### src/rtl/bram_seq_pkg.sv
// Shared types and default widths for the BRAM stream sequencer.
package bram_seq_pkg;

  localparam int BRAM_ADDR_W = 17;
  localparam int BRAM_DATA_W = 8;

  typedef logic [BRAM_ADDR_W-1:0] addr_t;
  typedef logic [BRAM_DATA_W-1:0] data_t;

  typedef enum logic [2:0] {
    IDLE  = 3'd0,
    WR    = 3'd1,
    RD    = 3'd2,
    DRAIN = 3'd3,
    DONE  = 3'd4
  } state_t;

endpackage

### src/rtl/bram_seq_fifo.sv
// Read-return buffer: small synchronous FIFO with occupancy count.
// DEPTH must be a power of two so the pointers wrap naturally.
module bram_seq_fifo #(
  parameter int DEPTH = 4,
  parameter int W     = 8,
  localparam int AW   = $clog2(DEPTH),
  localparam int CW   = AW + 1
) (
  input  logic          clk,
  input  logic          rst_n,
  input  logic          push,
  input  logic          pop,
  input  logic [W-1:0]  wdata,
  output logic [W-1:0]  rdata,
  output logic [CW-1:0] count,
  output logic          empty,
  output logic          full
);

  logic [W-1:0]  mem [DEPTH];
  logic [AW-1:0] wr_ptr;
  logic [AW-1:0] rd_ptr;
  logic          do_push;
  logic          do_pop;

  assign empty   = (count == '0);
  assign full    = (count == CW'(DEPTH));
  assign do_push = push && !full;
  assign do_pop  = pop && !empty;
  assign rdata   = mem[rd_ptr];

  // Storage array carries no reset; only pointers and count define contents.
  always_ff @(posedge clk) begin
    if (do_push) mem[wr_ptr] <= wdata;
  end

  // Pointer and occupancy tracking; simultaneous push and pop keep count.
  always_ff @(posedge clk or negedge rst_n) begin
    if (!rst_n) begin
      wr_ptr <= '0;
      rd_ptr <= '0;
      count  <= '0;
    end else begin
      if (do_push) wr_ptr <= wr_ptr + AW'(1);
      if (do_pop)  rd_ptr <= rd_ptr + AW'(1);
      case ({do_push, do_pop})
        2'b10:   count <= count + CW'(1);
        2'b01:   count <= count - CW'(1);
        default: count <= count;
      endcase
    end
  end

endmodule

### src/rtl/bram_stream_seq.sv
// Command sequencer in front of bram_if_ctrl: write jobs turn an input byte
// stream into write commands; read jobs issue credit-limited read commands
// and stream the returned bytes out with a last marker.
// Optional macro BRAM_SEQ_BASE_EN adds a base_addr port latched on start;
// without it every job starts at address 0.
module bram_stream_seq
  import bram_seq_pkg::*;
#(
  parameter int ADDR_W     = BRAM_ADDR_W,
  parameter int DATA_W     = BRAM_DATA_W,
  parameter int FIFO_DEPTH = 4
) (
  input  logic              clk,
  input  logic              rst_n,
  input  logic              start_wr,
  input  logic              start_rd,
  input  logic [ADDR_W-1:0] len,
`ifdef BRAM_SEQ_BASE_EN
  input  logic [ADDR_W-1:0] base_addr,
`endif
  output logic              busy,
  output logic              done,
  input  logic              s_valid,
  input  logic [DATA_W-1:0] s_data,
  output logic              s_ready,
  output logic              m_valid,
  output logic [DATA_W-1:0] m_data,
  output logic              m_last,
  input  logic              m_ready,
  output logic              en,
  output logic              wr,
  output logic [ADDR_W-1:0] addr_in,
  output logic [DATA_W-1:0] wdata_in,
  input  logic              rdata_rdy,
  input  logic [DATA_W-1:0] rdata_out
);

  localparam int CW = $clog2(FIFO_DEPTH) + 1;

  state_t            state;
  state_t            state_nxt;
  logic [ADDR_W-1:0] cnt;
  logic [ADDR_W-1:0] cnt_nxt;
  logic [ADDR_W-1:0] len_q;
  logic [ADDR_W-1:0] base_q;
  logic [ADDR_W-1:0] pop_cnt;
  logic [CW-1:0]     outstanding;
  logic [CW-1:0]     fifo_count;
  logic              fifo_empty;
  logic              fifo_full;
  logic [DATA_W-1:0] fifo_head;
  logic              accept;
  logic              issue;
  logic              ret;
  logic              pop;
  logic              credit_ok;

  assign busy      = (state != IDLE);
  assign done      = (state == DONE);
  assign s_ready   = (state == WR);
  assign cnt_nxt   = cnt + ADDR_W'(1);
  // A read may only go out if its byte is guaranteed a FIFO slot.
  assign credit_ok = ({1'b0, fifo_count} + {1'b0, outstanding}) < (CW+1)'(FIFO_DEPTH);
  // Returns with nothing outstanding are strays (e.g. after a reset) and are dropped.
  assign ret       = rdata_rdy && (outstanding != '0);
  assign m_valid   = !fifo_empty;
  assign m_data    = fifo_empty ? '0 : fifo_head;
  assign pop       = !fifo_empty && m_ready;
  assign m_last    = !fifo_empty && (pop_cnt == len_q - ADDR_W'(1));

  bram_seq_fifo #(
    .DEPTH (FIFO_DEPTH),
    .W     (DATA_W)
  ) u_fifo (
    .clk   (clk),
    .rst_n (rst_n),
    .push  (ret && !fifo_full),
    .pop   (pop),
    .wdata (rdata_out),
    .rdata (fifo_head),
    .count (fifo_count),
    .empty (fifo_empty),
    .full  (fifo_full)
  );

  // State register.
  always_ff @(posedge clk or negedge rst_n) begin
    if (!rst_n) state <= IDLE;
    else        state <= state_nxt;
  end

  // Next-state logic plus per-cycle write-accept and read-issue decisions.
  always_comb begin
    state_nxt = state;
    accept    = 1'b0;
    issue     = 1'b0;
    case (state)
      IDLE: begin
        if (start_wr)      state_nxt = (len == '0) ? DONE : WR;
        else if (start_rd) state_nxt = (len == '0) ? DONE : RD;
      end
      WR: begin
        accept = s_valid;
        if (s_valid && (cnt_nxt == len_q)) state_nxt = DONE;
      end
      RD: begin
        issue = credit_ok && (cnt < len_q);
        if (issue && (cnt_nxt == len_q)) state_nxt = DRAIN;
      end
      DRAIN: begin
        if ((outstanding == '0) && fifo_empty) state_nxt = DONE;
      end
      DONE:    state_nxt = IDLE;
      default: state_nxt = IDLE;
    endcase
  end

  // Job registers, registered command outputs and read bookkeeping.
  always_ff @(posedge clk or negedge rst_n) begin
    if (!rst_n) begin
      cnt         <= '0;
      len_q       <= '0;
      base_q      <= '0;
      pop_cnt     <= '0;
      outstanding <= '0;
      en          <= 1'b0;
      wr          <= 1'b0;
      addr_in     <= '0;
      wdata_in    <= '0;
    end else begin
      en <= 1'b0;
      if ((state == IDLE) && (start_wr || start_rd)) begin
        len_q   <= len;
`ifdef BRAM_SEQ_BASE_EN
        base_q  <= base_addr;
`else
        base_q  <= '0;
`endif
        cnt     <= '0;
        pop_cnt <= '0;
      end
      if (accept || issue) begin
        en      <= 1'b1;
        wr      <= accept;
        addr_in <= base_q + cnt;
        cnt     <= cnt_nxt;
      end
      if (accept) wdata_in <= s_data;
      case ({issue, ret})
        2'b10:   outstanding <= outstanding + CW'(1);
        2'b01:   outstanding <= outstanding - CW'(1);
        default: outstanding <= outstanding;
      endcase
      if (pop) pop_cnt <= pop_cnt + ADDR_W'(1);
    end
  end

endmodule

### config.mk
export PLATFORM = asap7
export DESIGN_NAME = bram_stream_seq
export DESIGN_NICKNAME = d
export VERILOG_FILES = /design/src/rtl/bram_seq_pkg.sv /design/src/rtl/bram_seq_fifo.sv /design/src/rtl/bram_stream_seq.sv
export SDC_FILE = /design/constraint.sdc
export NUM_CORES = 1
export LEC_CHECK = 0
export BUFFER_PORTS_ARGS = -buffer_cell BUFx2_ASAP7_75t_R
export CAP_MARGIN = 10
export CORE_UTILIZATION = 45
export CORNER = WC
export CTS_BUF_LIST = BUFx8_ASAP7_75t_R
export DETAILED_ROUTE_END_ITERATION = 7
export PLACE_DENSITY = 0.65
export SYNTH_ARGS = -nofsm -noshare
export SYNTH_HDL_FRONTEND = slang
export SYNTH_SLANG_ARGS = --single-unit
export TNS_END_PERCENT = 20
### constraint.sdc
# times in ps, capacitances in fF
create_clock -name clk -period 870 [get_ports clk]
set_clock_uncertainty 15 [all_clocks]
set_input_delay 174 -clock clk [delete_from_list [all_inputs] [get_ports clk]]
set_output_delay 174 -clock clk [all_outputs]
set_load 0.5 [all_outputs]
### Word-level counts from Yosys, hierarchy flattened

Memory sizes are Yosys's and may differ from the RTL's.
Index checks and enable logic that the tools add are counted.

* add/subtract/negate cells: 10
* magnitude comparators: 2
* equality and inequality tests: 15
* multiplexer cells: 19
* reduce and logical (&&, ||, !) cells: 26

Operator list (count)
* 17-bit two-way mux: 3
* 17-bit by 1-bit adder with 17-bit output (second input constant): 2
* 17-bit equality test: 2
* 3-bit two-way mux: 7
* 17-bit logical NOT: 1
* 17-bit < comparator: 1
* 17-bit by 1-bit subtractor with 17-bit output (second input constant): 1
* 3-bit case mux with 2 select lines: 2
* 3-bit case mux with 4 select lines: 1
* 1-bit logical AND: 11
* 3-bit logical NOT: 3
* 8-bit two-way mux: 1
* 2-bit nonzero test: 4
* 3-bit by 1-bit adder with 3-bit output (second input constant): 2
* 3-bit by 2-bit equality test with 1-bit output (second input constant): 2
* 3-bit equality test (second input constant): 2
* 3-bit nonzero test: 2
* 3-bit by 1-bit subtractor with 3-bit output (second input constant): 2
* 1-bit two-way mux: 5
* 2-bit by 1-bit adder with 2-bit output (second input constant): 2
* 3-bit by 3-bit adder with 4-bit output: 1
* 2-bit by 1-bit equality test with 1-bit output (second input constant): 2
* 2-bit equality test (second input constant): 2
* 4-bit by 3-bit < comparator with 1-bit output (second input constant): 1
* 7 further kinds: 10

* bits in registers: 91
* bits in writable memories: 32
* input bits: 40
* output and inout port bits: 40
* memories kept: 1

Memories
* u_fifo.mem: depth 4, width 8, read ports 1, clocked after memory_dff 0, wr ports 1, line bram_seq_fifo.sv:20 `logic [W-1:0] mem [DEPTH];`

### Longest topological paths before layout

Gate-level depths: netlist of the first run.

* depth after elaboration: 6
* depth in mapped cells: 12
* mapped depth without buffers: 9

### By module

From an unflattened synthesis of the first run, not the netlist that was laid out.

* cell total of the unflattened synthesis: 849
* area total of the unflattened synthesis: 113.462 um^2

Modules (own cells, without submodules)
* bram_stream_seq: instances 1, cells an instance 638, area each 85.395 um^2, seq. area each 31.843 um^2
* bram_seq_fifo: instances 1, cells an instance 211, area each 28.066 um^2, seq. area each 11.985 um^2

### Least setup slack after synthesis of the first run

Ideal clock, no wire load.

* path kind: reg2out
* start point: register len_q[0]
* end point: output port m_last
* arrival: 538.8 ps
* setup slack: 142.2 ps
* stages on the path, launching flop included: 10
* path through: DFFASRHQNx1 AND3x1 AND4x1 AND4x1 XNOR2x2 AND3x1 AO21x1 AND4x1 OA211x2 BUFx2

* cells in the longest elaborated chain, start to end: 3

RTL lines
* start, declared: line bram_stream_seq.sv:44 `logic [ADDR_W-1:0] len_q;`
* start signal, assigned: line bram_stream_seq.sv:133 `len_q <= len;`
* 17-bit by 1-bit subtractor with 17-bit output: line bram_stream_seq.sv:69 `assign m_last = !fifo_empty && (pop_cnt == len_q - ADDR_W'(1));`
* 17-bit equality test: line bram_stream_seq.sv:69
* 1-bit logical AND: line bram_stream_seq.sv:69
* end, declared: line bram_stream_seq.sv:28 `output logic m_last,`

No other way between the ends.

### Worst setup path in the final report of the first run

* start point: register len_q[2]
* end point: output port m_last

The elaborated chain is that of the path after synthesis.

==> results of run 1 <==
routing by layer:
layer | vias to the layer above | GRT usage
M1 | 2977 | -
M2 | 4305 | 0.215
M3 | 435 | 0.174
M4 | 63 | 0.0278
M5 | 0 | 0.0201
M6 | 0 | 0
M7 | - | 0
power by group through the flow:
stage / clock network (mW) / registers, mW / logic [mW]
2_1_floorplan: 0 / 0.249 / 0.322
3_3_place_gp: 0 / 0.265 / 0.367
3_5_place_dp: 0 / 0.265 / 0.367
4_1_cts: 0.131 / 0.262 / 0.369
5_1_grt: 0.136 / 0.266 / 0.390
6_report: 0.130 / 0.262 / 0.370
through the flow:
step	utilization	worst slack, ps
after global placement	0.505	115
final	0.534	28.1
after floorplan	-	142
after global routing	0.534	8.98
after CTS	0.533	9.84
after detailed placement	0.505	110
Yosys cell counts, drive strengths merged:
library cell  count  area share
NOR2             61       0.050
NOR3              2      0.0030
OR2              11      0.0095
AND3             46       0.038
AND4             10      0.0095
INV             115       0.047
XNOR2            38       0.057
AND2             28       0.023
AND5              1      0.0011
OR3              22       0.018
NAND3             1      0.0015
NAND2            42       0.034
AOI22             4      0.0054
AOI211            1      0.0016
OA21             47       0.045
OA22              1      0.0014
OAI21             8      0.0087
AO221             3      0.0041
AO22              6      0.0073
AO21            111       0.090
TIEHI             1     0.00041
DFFASRHQN        91        0.32
AOI21             9      0.0098
AO32              5      0.0054
OR4              19       0.019
OA211            36       0.039
DFFHQN           32       0.087
BUF              45       0.034
OR5               9      0.0098
XOR2             14       0.021
OA31              1      0.0020
timing repair:
item                       4_1_cts  5_1_grt
resized for setup                0        1
setup endpoints to repair        0        1
setup buffers                    0        2
hold buffers                     0        0
state kept, by name (all words and copies together), names as in the netlist, 2 cells and up:
register,count
u_fifo.count,3
u_fifo.wr_ptr,2
u_fifo.mem,32
outstanding,3
state,3
wdata_in,8
addr_in,17
pop_cnt,17
len_q,17
cnt,17
u_fifo.rd_ptr,2
worst max-delay path, stage by stage (launching register included):
cell and delay [ps]:
DFFASRHQNx1_ASAP7_75t_R 114, AND3x2_ASAP7_75t_R 75, AND4x1_ASAP7_75t_R 77, AND4x1_ASAP7_75t_R 70
XNOR2x2_ASAP7_75t_R 60, AND3x1_ASAP7_75t_R 25, AO21x1_ASAP7_75t_R 32, AND4x1_ASAP7_75t_R 26
OA211x2_ASAP7_75t_R 51, BUFx2_ASAP7_75t_R 31
worst max path at each step:
stage / startpoint / end / slack (ps) / depth (start not counted)
3_3_place_gp: len_q[0]$_DFFE_PN0P_ / m_last / 115 / 9
3_5_place_dp: len_q[0]$_DFFE_PN0P_ / m_last / 110 / 9
6_report: len_q[2]$_DFFE_PN0P_ / m_last / 28 / 9
5_1_grt: len_q[3]$_DFFE_PN0P_ / m_last / 9 / 9
2_1_floorplan: len_q[0]$_DFFE_PN0P_ / m_last / 142 / 9
4_1_cts: len_q[0]$_DFFE_PN0P_ / m_last / 10 / 9
final cells by class:
type | instances | area [um2]
clock buffer | 17 | 2.97
sequential | 123 | 43.8
multi-input combinational | 536 | 55.1
fill | 1282 | 109
tie | 91 | 3.98
clock inverter | 15 | 3.60
inverter | 115 | 5.04
timing repair buffer | 87 | 6.40
tap | 112 | 3.27
kinds of logic (layout without fill, tap and decap cells):
| family | count (synthesis) | in the layout | share of synthesized area |
|---|---|---|---|
| xor+xnor | 52 | 52 | 0.0775 |
| compound gates | 232 | 232 | 0.219 |
| flops | 123 | 123 | 0.407 |
| simple gates | 252 | 252 | 0.215 |
| buf+inv | 160 | 234 | 0.0807 |
| other cells | 1 | 91 | 0.000406 |
==> flow_metrics.tcl, run 1 <==
set metrics [dict create \
    drtIter0Drc 165 \
    global_route.overflow_total 0 \
    tritoncts_buffer_count 17 \
    layout_worst_path_cycle_share 0.968 \
    maxUsedRoutingLayer "M5" \
    hpwl_after_detailed_placement_mm 1.65 \
    cts.root.buffer_cell "BUFx8_ASAP7_75t_R" \
    critical_path.reg2reg.endpoint "state[2]$_DFFE_PN0P_" \
    synthDistinctLibCells 38 \
    postLayoutCellArea_um2 124 \
    switching_fraction_of_total_power 0.374 \
    p_leak_nw 1210 \
    slew_at_the_pin_closest_to_its_max_slew_limit_ps 232 \
    hold_path_startpoint "addr_in[5]$_DFFE_PN0P_" \
    horizontal_die_dimension_um 17.5 \
    grt_start_max_net_pins 49 \
    worstHoldPathType "reg -> reg" \
    setup_viol 0 \
    insertion_delay_ps 91 \
    grt_usage 0.0892 \
    worst-r2r-cell-count 8 \
    drive_above_1_share 0.308 \
    cellInternalPower_mw 0.475 \
    final_antenna_net_count 0 \
    tritoncts "built" \
    initial_core_utilization 0.463 \
    critical_path.endpoint_type "output pin" \
    yosysSeqAreaShare 0.407 \
    clock_tree.buffer_depth 2 \
    syn_area_um2 108 \
    number_of_warning_messages_in_the_yosys_log 1 \
    min_delay_path_depth 1 \
    layout.cells.most_common "INVx1_ASAP7_75t_R" \
    nNetsFinal 1011 \
    layout_min_cycle_time_ps 842 \
    placed_cell_area_um2 117 \
    first_global_vias 6715 \
    core-area_um2 233 \
    vias_per_cell 7.10 \
    worst_min_delay_path_endpoint "addr_in[5]$_DFFE_PN0P_" \
    slew_viol_final 0 \
    total_power_mw 0.761 \
    clk_pin_slew_ps 27 \
    place_congestion 0.588 \
    antennaDiodeCount 0 \
    pwr-share-clk 0.170 \
    worst_setup_path_class "reg -> out" \
    syn-mean-instance-area_um2 0.131 \
    max_cap_violations 0 \
    dpl.cell_count 1062 \
    clock.fmax_mhz 1190 \
    synthesis.instances 820 \
    timing.critical_path.required_ps 681 \
    run_status "finished clean" \
    top_library_cells_by_usage_in_the_layout_fill_and_taps_aside "114 x INVx1_ASAP7_75t_R, 111 x AO21x1_ASAP7_75t_R, 91 x DFFASRHQNx1_ASAP7_75t_R, 91 x TIEHIx1_ASAP7_75t_R, 84 x BUFx2_ASAP7_75t_R" \
    detail_route.wirelength_mm 2.26 \
    startpoint_type_of_the_worst_setup_path "register" \
    floorplan.rows 56 \
    m4_wire_length_um 227 \
    yosys_register_bits 123 \
    hold_violation_total_from_the_final_report 0 \
    post_route_setup_tns_ps 0 \
    grt_pass1_wl_mm 3.46 \
    powerDensity_mw_per_mm2 6130 \
    pwr-share-comb 0.486 \
    ios 80 \
    syn_to_final_growth_pct 15.4 \
    critical_path.max_fanout 7 \
    ff2ff_setup_slack_ps 130 \
    hold_ws_ps 68.0 \
    remaining_drc_errors 0 \
    drt_pre_antenna_iters 4 \
    layoutNonFillerInstCount 1096 \
    die-area_um2 305 \
    placement.io_buffers 79 \
    unrepaired_setup_endpoints_after_global_routing "false" \
    flop_pwr_share 0.344 \
    netSwitchingPower_mw 0.285 \
    route.layer.m2.wl_um 903 \
    timing.rr.start "cnt[0]$_DFFE_PN0P_" \
    peakVddDrop_v 0.00182 \
    detailroute.wirelength.m3_mm 1.07 \
    worst_slew_margin_rel 0.276 \
    clock_tree.htree_level_count 4 \
    die_height_um 17.5 \
    worstPathArrival_ps 653 \
    cts_sinks 123 \
    dr_total_vias 7780 \
    routed_wire_length_per_instance_um 2.06 \
]
No activity file was read; power rests on OpenSTA's default activity.
==> inputs of run 2 (changes only) <==
--- a/config.mk
+++ b/config.mk
@@ -11,7 +11,7 @@
 export CORNER = WC
 export CTS_BUF_LIST = BUFx8_ASAP7_75t_R
 export DETAILED_ROUTE_END_ITERATION = 7
-export PLACE_DENSITY = 0.65
+export PLACE_DENSITY = 0.68
 export SYNTH_ARGS = -nofsm -noshare
 export SYNTH_HDL_FRONTEND = slang
 export SYNTH_SLANG_ARGS = --single-unit
==> constraint.sdc (replaced) <==
# times in ps, capacitances in fF
create_clock -name clk -period 760 [get_ports clk]
set_clock_uncertainty 15 [all_clocks]
set_input_delay 152 -clock clk [delete_from_list [all_inputs] [get_ports clk]]
set_output_delay 152 -clock clk [all_outputs]
set_load 0.5 [all_outputs]
==> flow_metrics.tcl, run 2 (synthesis gave the netlist of run 1 again) <==
set metrics [dict create \
    dpl.cell_count 1081 \
    setup_viol 0 \
    critical_path.max_stage_delay_ps 90 \
    ios 80 \
    die_height_um 17.5 \
    first_global_vias 7127 \
    largest-register "u_fifo.mem" \
    worst-r2r-cell-count 8 \
    vias_per_cell 7.07 \
    critical_path.max_fanout 3 \
    worst_setup_path_class "reg -> out" \
    crit_buf_inv 1 \
    tritoncts_buffer_count 17 \
    hold_path_startpoint "addr_in[5]$_DFFE_PN0P_" \
    powerDensity_mw_per_mm2 7020 \
    critical-path-slowest-cell "DFFASRHQNx1_ASAP7_75t_R" \
    clk_pin_slew_ps 27 \
    timing.rr.start "cnt[1]$_DFFE_PN0P_" \
    peakVddDrop_v 0.00243 \
    drtIter0Drc 202 \
    clock_tree.buffer_depth 2 \
    filler_cell_count_in_the_final_layout 1253 \
    drive_above_1_share 0.323 \
    detail_route.wirelength_mm 2.31 \
    dr_total_vias 7895 \
    clock_tree.htree_level_count 4 \
    place_ws_ps 65.6 \
    crit_path_cell_chain "AND4x1 > AND4x2 > AND4x2 > XNOR2x2 > AND3x1 > AO21x1 > AND4x1 > OA211x2 > BUFx3" \
    core-area_um2 233 \
    final_critical_path_setup_slack_ps 13.5 \
    slew_viol_final 0 \
    worst_min_delay_path_endpoint "addr_in[5]$_DFFE_PN0P_" \
    layout_min_cycle_time_ps 747 \
    final_antenna_net_count 0 \
    die-area_um2 305 \
    worstPathArrival_ps 580 \
    min_delay_path_depth 1 \
    run_status "finished clean" \
    placement.io_buffers 79 \
    antennaDiodeCount 0 \
    syn_to_final_growth_pct 17.2 \
    clock.fmax_mhz 1340 \
    timing.critical_path.required_ps 593 \
    critical-path-top-delay-family "simple AND/OR/NAND/NOR gates" \
    ff2ff_setup_slack_ps 50 \
    horizontal_die_dimension_um 17.5 \
    max_cap_violations 0 \
    cts_sinks 123 \
    cts.root.buffer_cell "BUFx8_ASAP7_75t_R" \
    worstHoldPathType "reg -> reg" \
    critical_path.endpoint_type "output pin" \
    nNetsFinal 1031 \
    grt_pass1_wl_mm 3.63 \
    grt_usage 0.0933 \
    remaining_drc_errors 0 \
    hold_violation_total_from_the_final_report 0 \
    postLayoutCellArea_um2 126 \
    cts_hold_buf 0 \
    global_route.overflow_total 0 \
    layoutNonFillerInstCount 1116 \
    largest_reg_flops 32 \
    drt_pre_antenna_iters 4 \
    hpwl_after_detailed_placement_mm 1.70 \
    insertion_delay_ps 92 \
    slew_at_the_pin_closest_to_its_max_slew_limit_ps 235 \
    worst_slew_margin_rel 0.265 \
    top_library_cells_by_usage_in_the_layout_fill_and_taps_aside "114 x INVx1_ASAP7_75t_R, 111 x AO21x1_ASAP7_75t_R, 104 x BUFx2_ASAP7_75t_R" \
    routed_wire_length_per_instance_um 2.07 \
    tritoncts "built" \
    critical_path.reg2reg.endpoint "state[2]$_DFFE_PN0P_" \
    place_congestion 0.570 \
    placed_cell_area_um2 119 \
    layout.cells.most_common "INVx1_ASAP7_75t_R" \
    layout_worst_path_cycle_share 0.982 \
    floorplan.rows 56 \
    p_leak_nw 1240 \
    startpoint_type_of_the_worst_setup_path "register" \
    grt_start_max_net_pins 51 \
    initial_core_utilization 0.463 \
]
==> run 2: cell types whose count changed in the layout (fill, tap and decap cells not counted) <==
cell | previous run | this run
INVx4_ASAP7_75t_R | 2 | 0
AND4x1_ASAP7_75t_R | 10 | 8
BUFx3_ASAP7_75t_R | 2 | 1
CKINVDCx10_ASAP7_75t_R | 0 | 1
BUFx5_ASAP7_75t_R | 0 | 1
INVx3_ASAP7_75t_R | 1 | 0
AND3x1_ASAP7_75t_R | 44 | 45
INVx6_ASAP7_75t_R | 3 | 2
CKINVDCx8_ASAP7_75t_R | 3 | 6
BUFx2_ASAP7_75t_R | 84 | 104
AND4x2_ASAP7_75t_R | 0 | 2
INVx5_ASAP7_75t_R | 0 | 2
AND3x2_ASAP7_75t_R | 2 | 1
CKINVDCx6p67_ASAP7_75t_R | 4 | 2
==> run 2: layout make-up <==
type,instances,area [um2],share of cell area
well taps,112,3.27,0.0259
tie cells,91,3.98,0.0316
clock buffers,17,2.97,0.0236
inverters,115,5.04,0.0400
multi-input cells,536,55.1,0.437
flip-flops and latches,123,43.8,0.347
repair buffers,107,7.89,0.0625
clock inverters,15,4.05,0.0321
==> run 2: repair_timing <==
action	CTS	global route
pin swaps	1	4
setup endpoints to repair	1	1
setup buffers	1	2
gates resized for setup	2	1
==> run 2: worst max path at each step <==
stage	start	endpoint	cells after the start
floorplan	len_q[0]$_DFFE_PN0P_	m_last	9
global route	len_q[4]$_DFFE_PN0P_	m_last	9
CTS	len_q[5]$_DFFE_PN0P_	m_last	9
finish	len_q[5]$_DFFE_PN0P_	m_last	9
global placement	cnt[1]$_DFFE_PN0P_	state[2]$_DFFE_PN0P_	8
detailed placement	cnt[1]$_DFFE_PN0P_	state[2]$_DFFE_PN0P_	8
==> run 2: report_power, final <==
group	internal (mW)	switching, mW	total (mW)
sequential	0.233	0.0561	0.289
combinational	0.246	0.196	0.443
clock	0.0734	0.0805	0.154
==> run 2: metrics by stage <==
step	setup TNS [ps]	hold slack, ps	power, mW	utilization
after floorplan	0	65.6	0.654	-
after global placement	0	69.7	0.730	0.511
after detailed placement	0	69.7	0.732	0.511
after CTS	0	69.4	0.887	0.541
after global routing	-0.650	69.8	0.921	0.542
final	0	67.9	0.886	0.542
==> run 2: routing by layer <==
metal,share of wire,up-vias,wire length (um),global-route usage
M1,-,3017,-,-
M2,0.39,4382,891,0.217
M3,0.50,438,1160,0.191
M4,0.090,58,209,0.0252
M5,0.023,0,54,0.0214
M6,0,0,0,0
M7,0,-,0,0
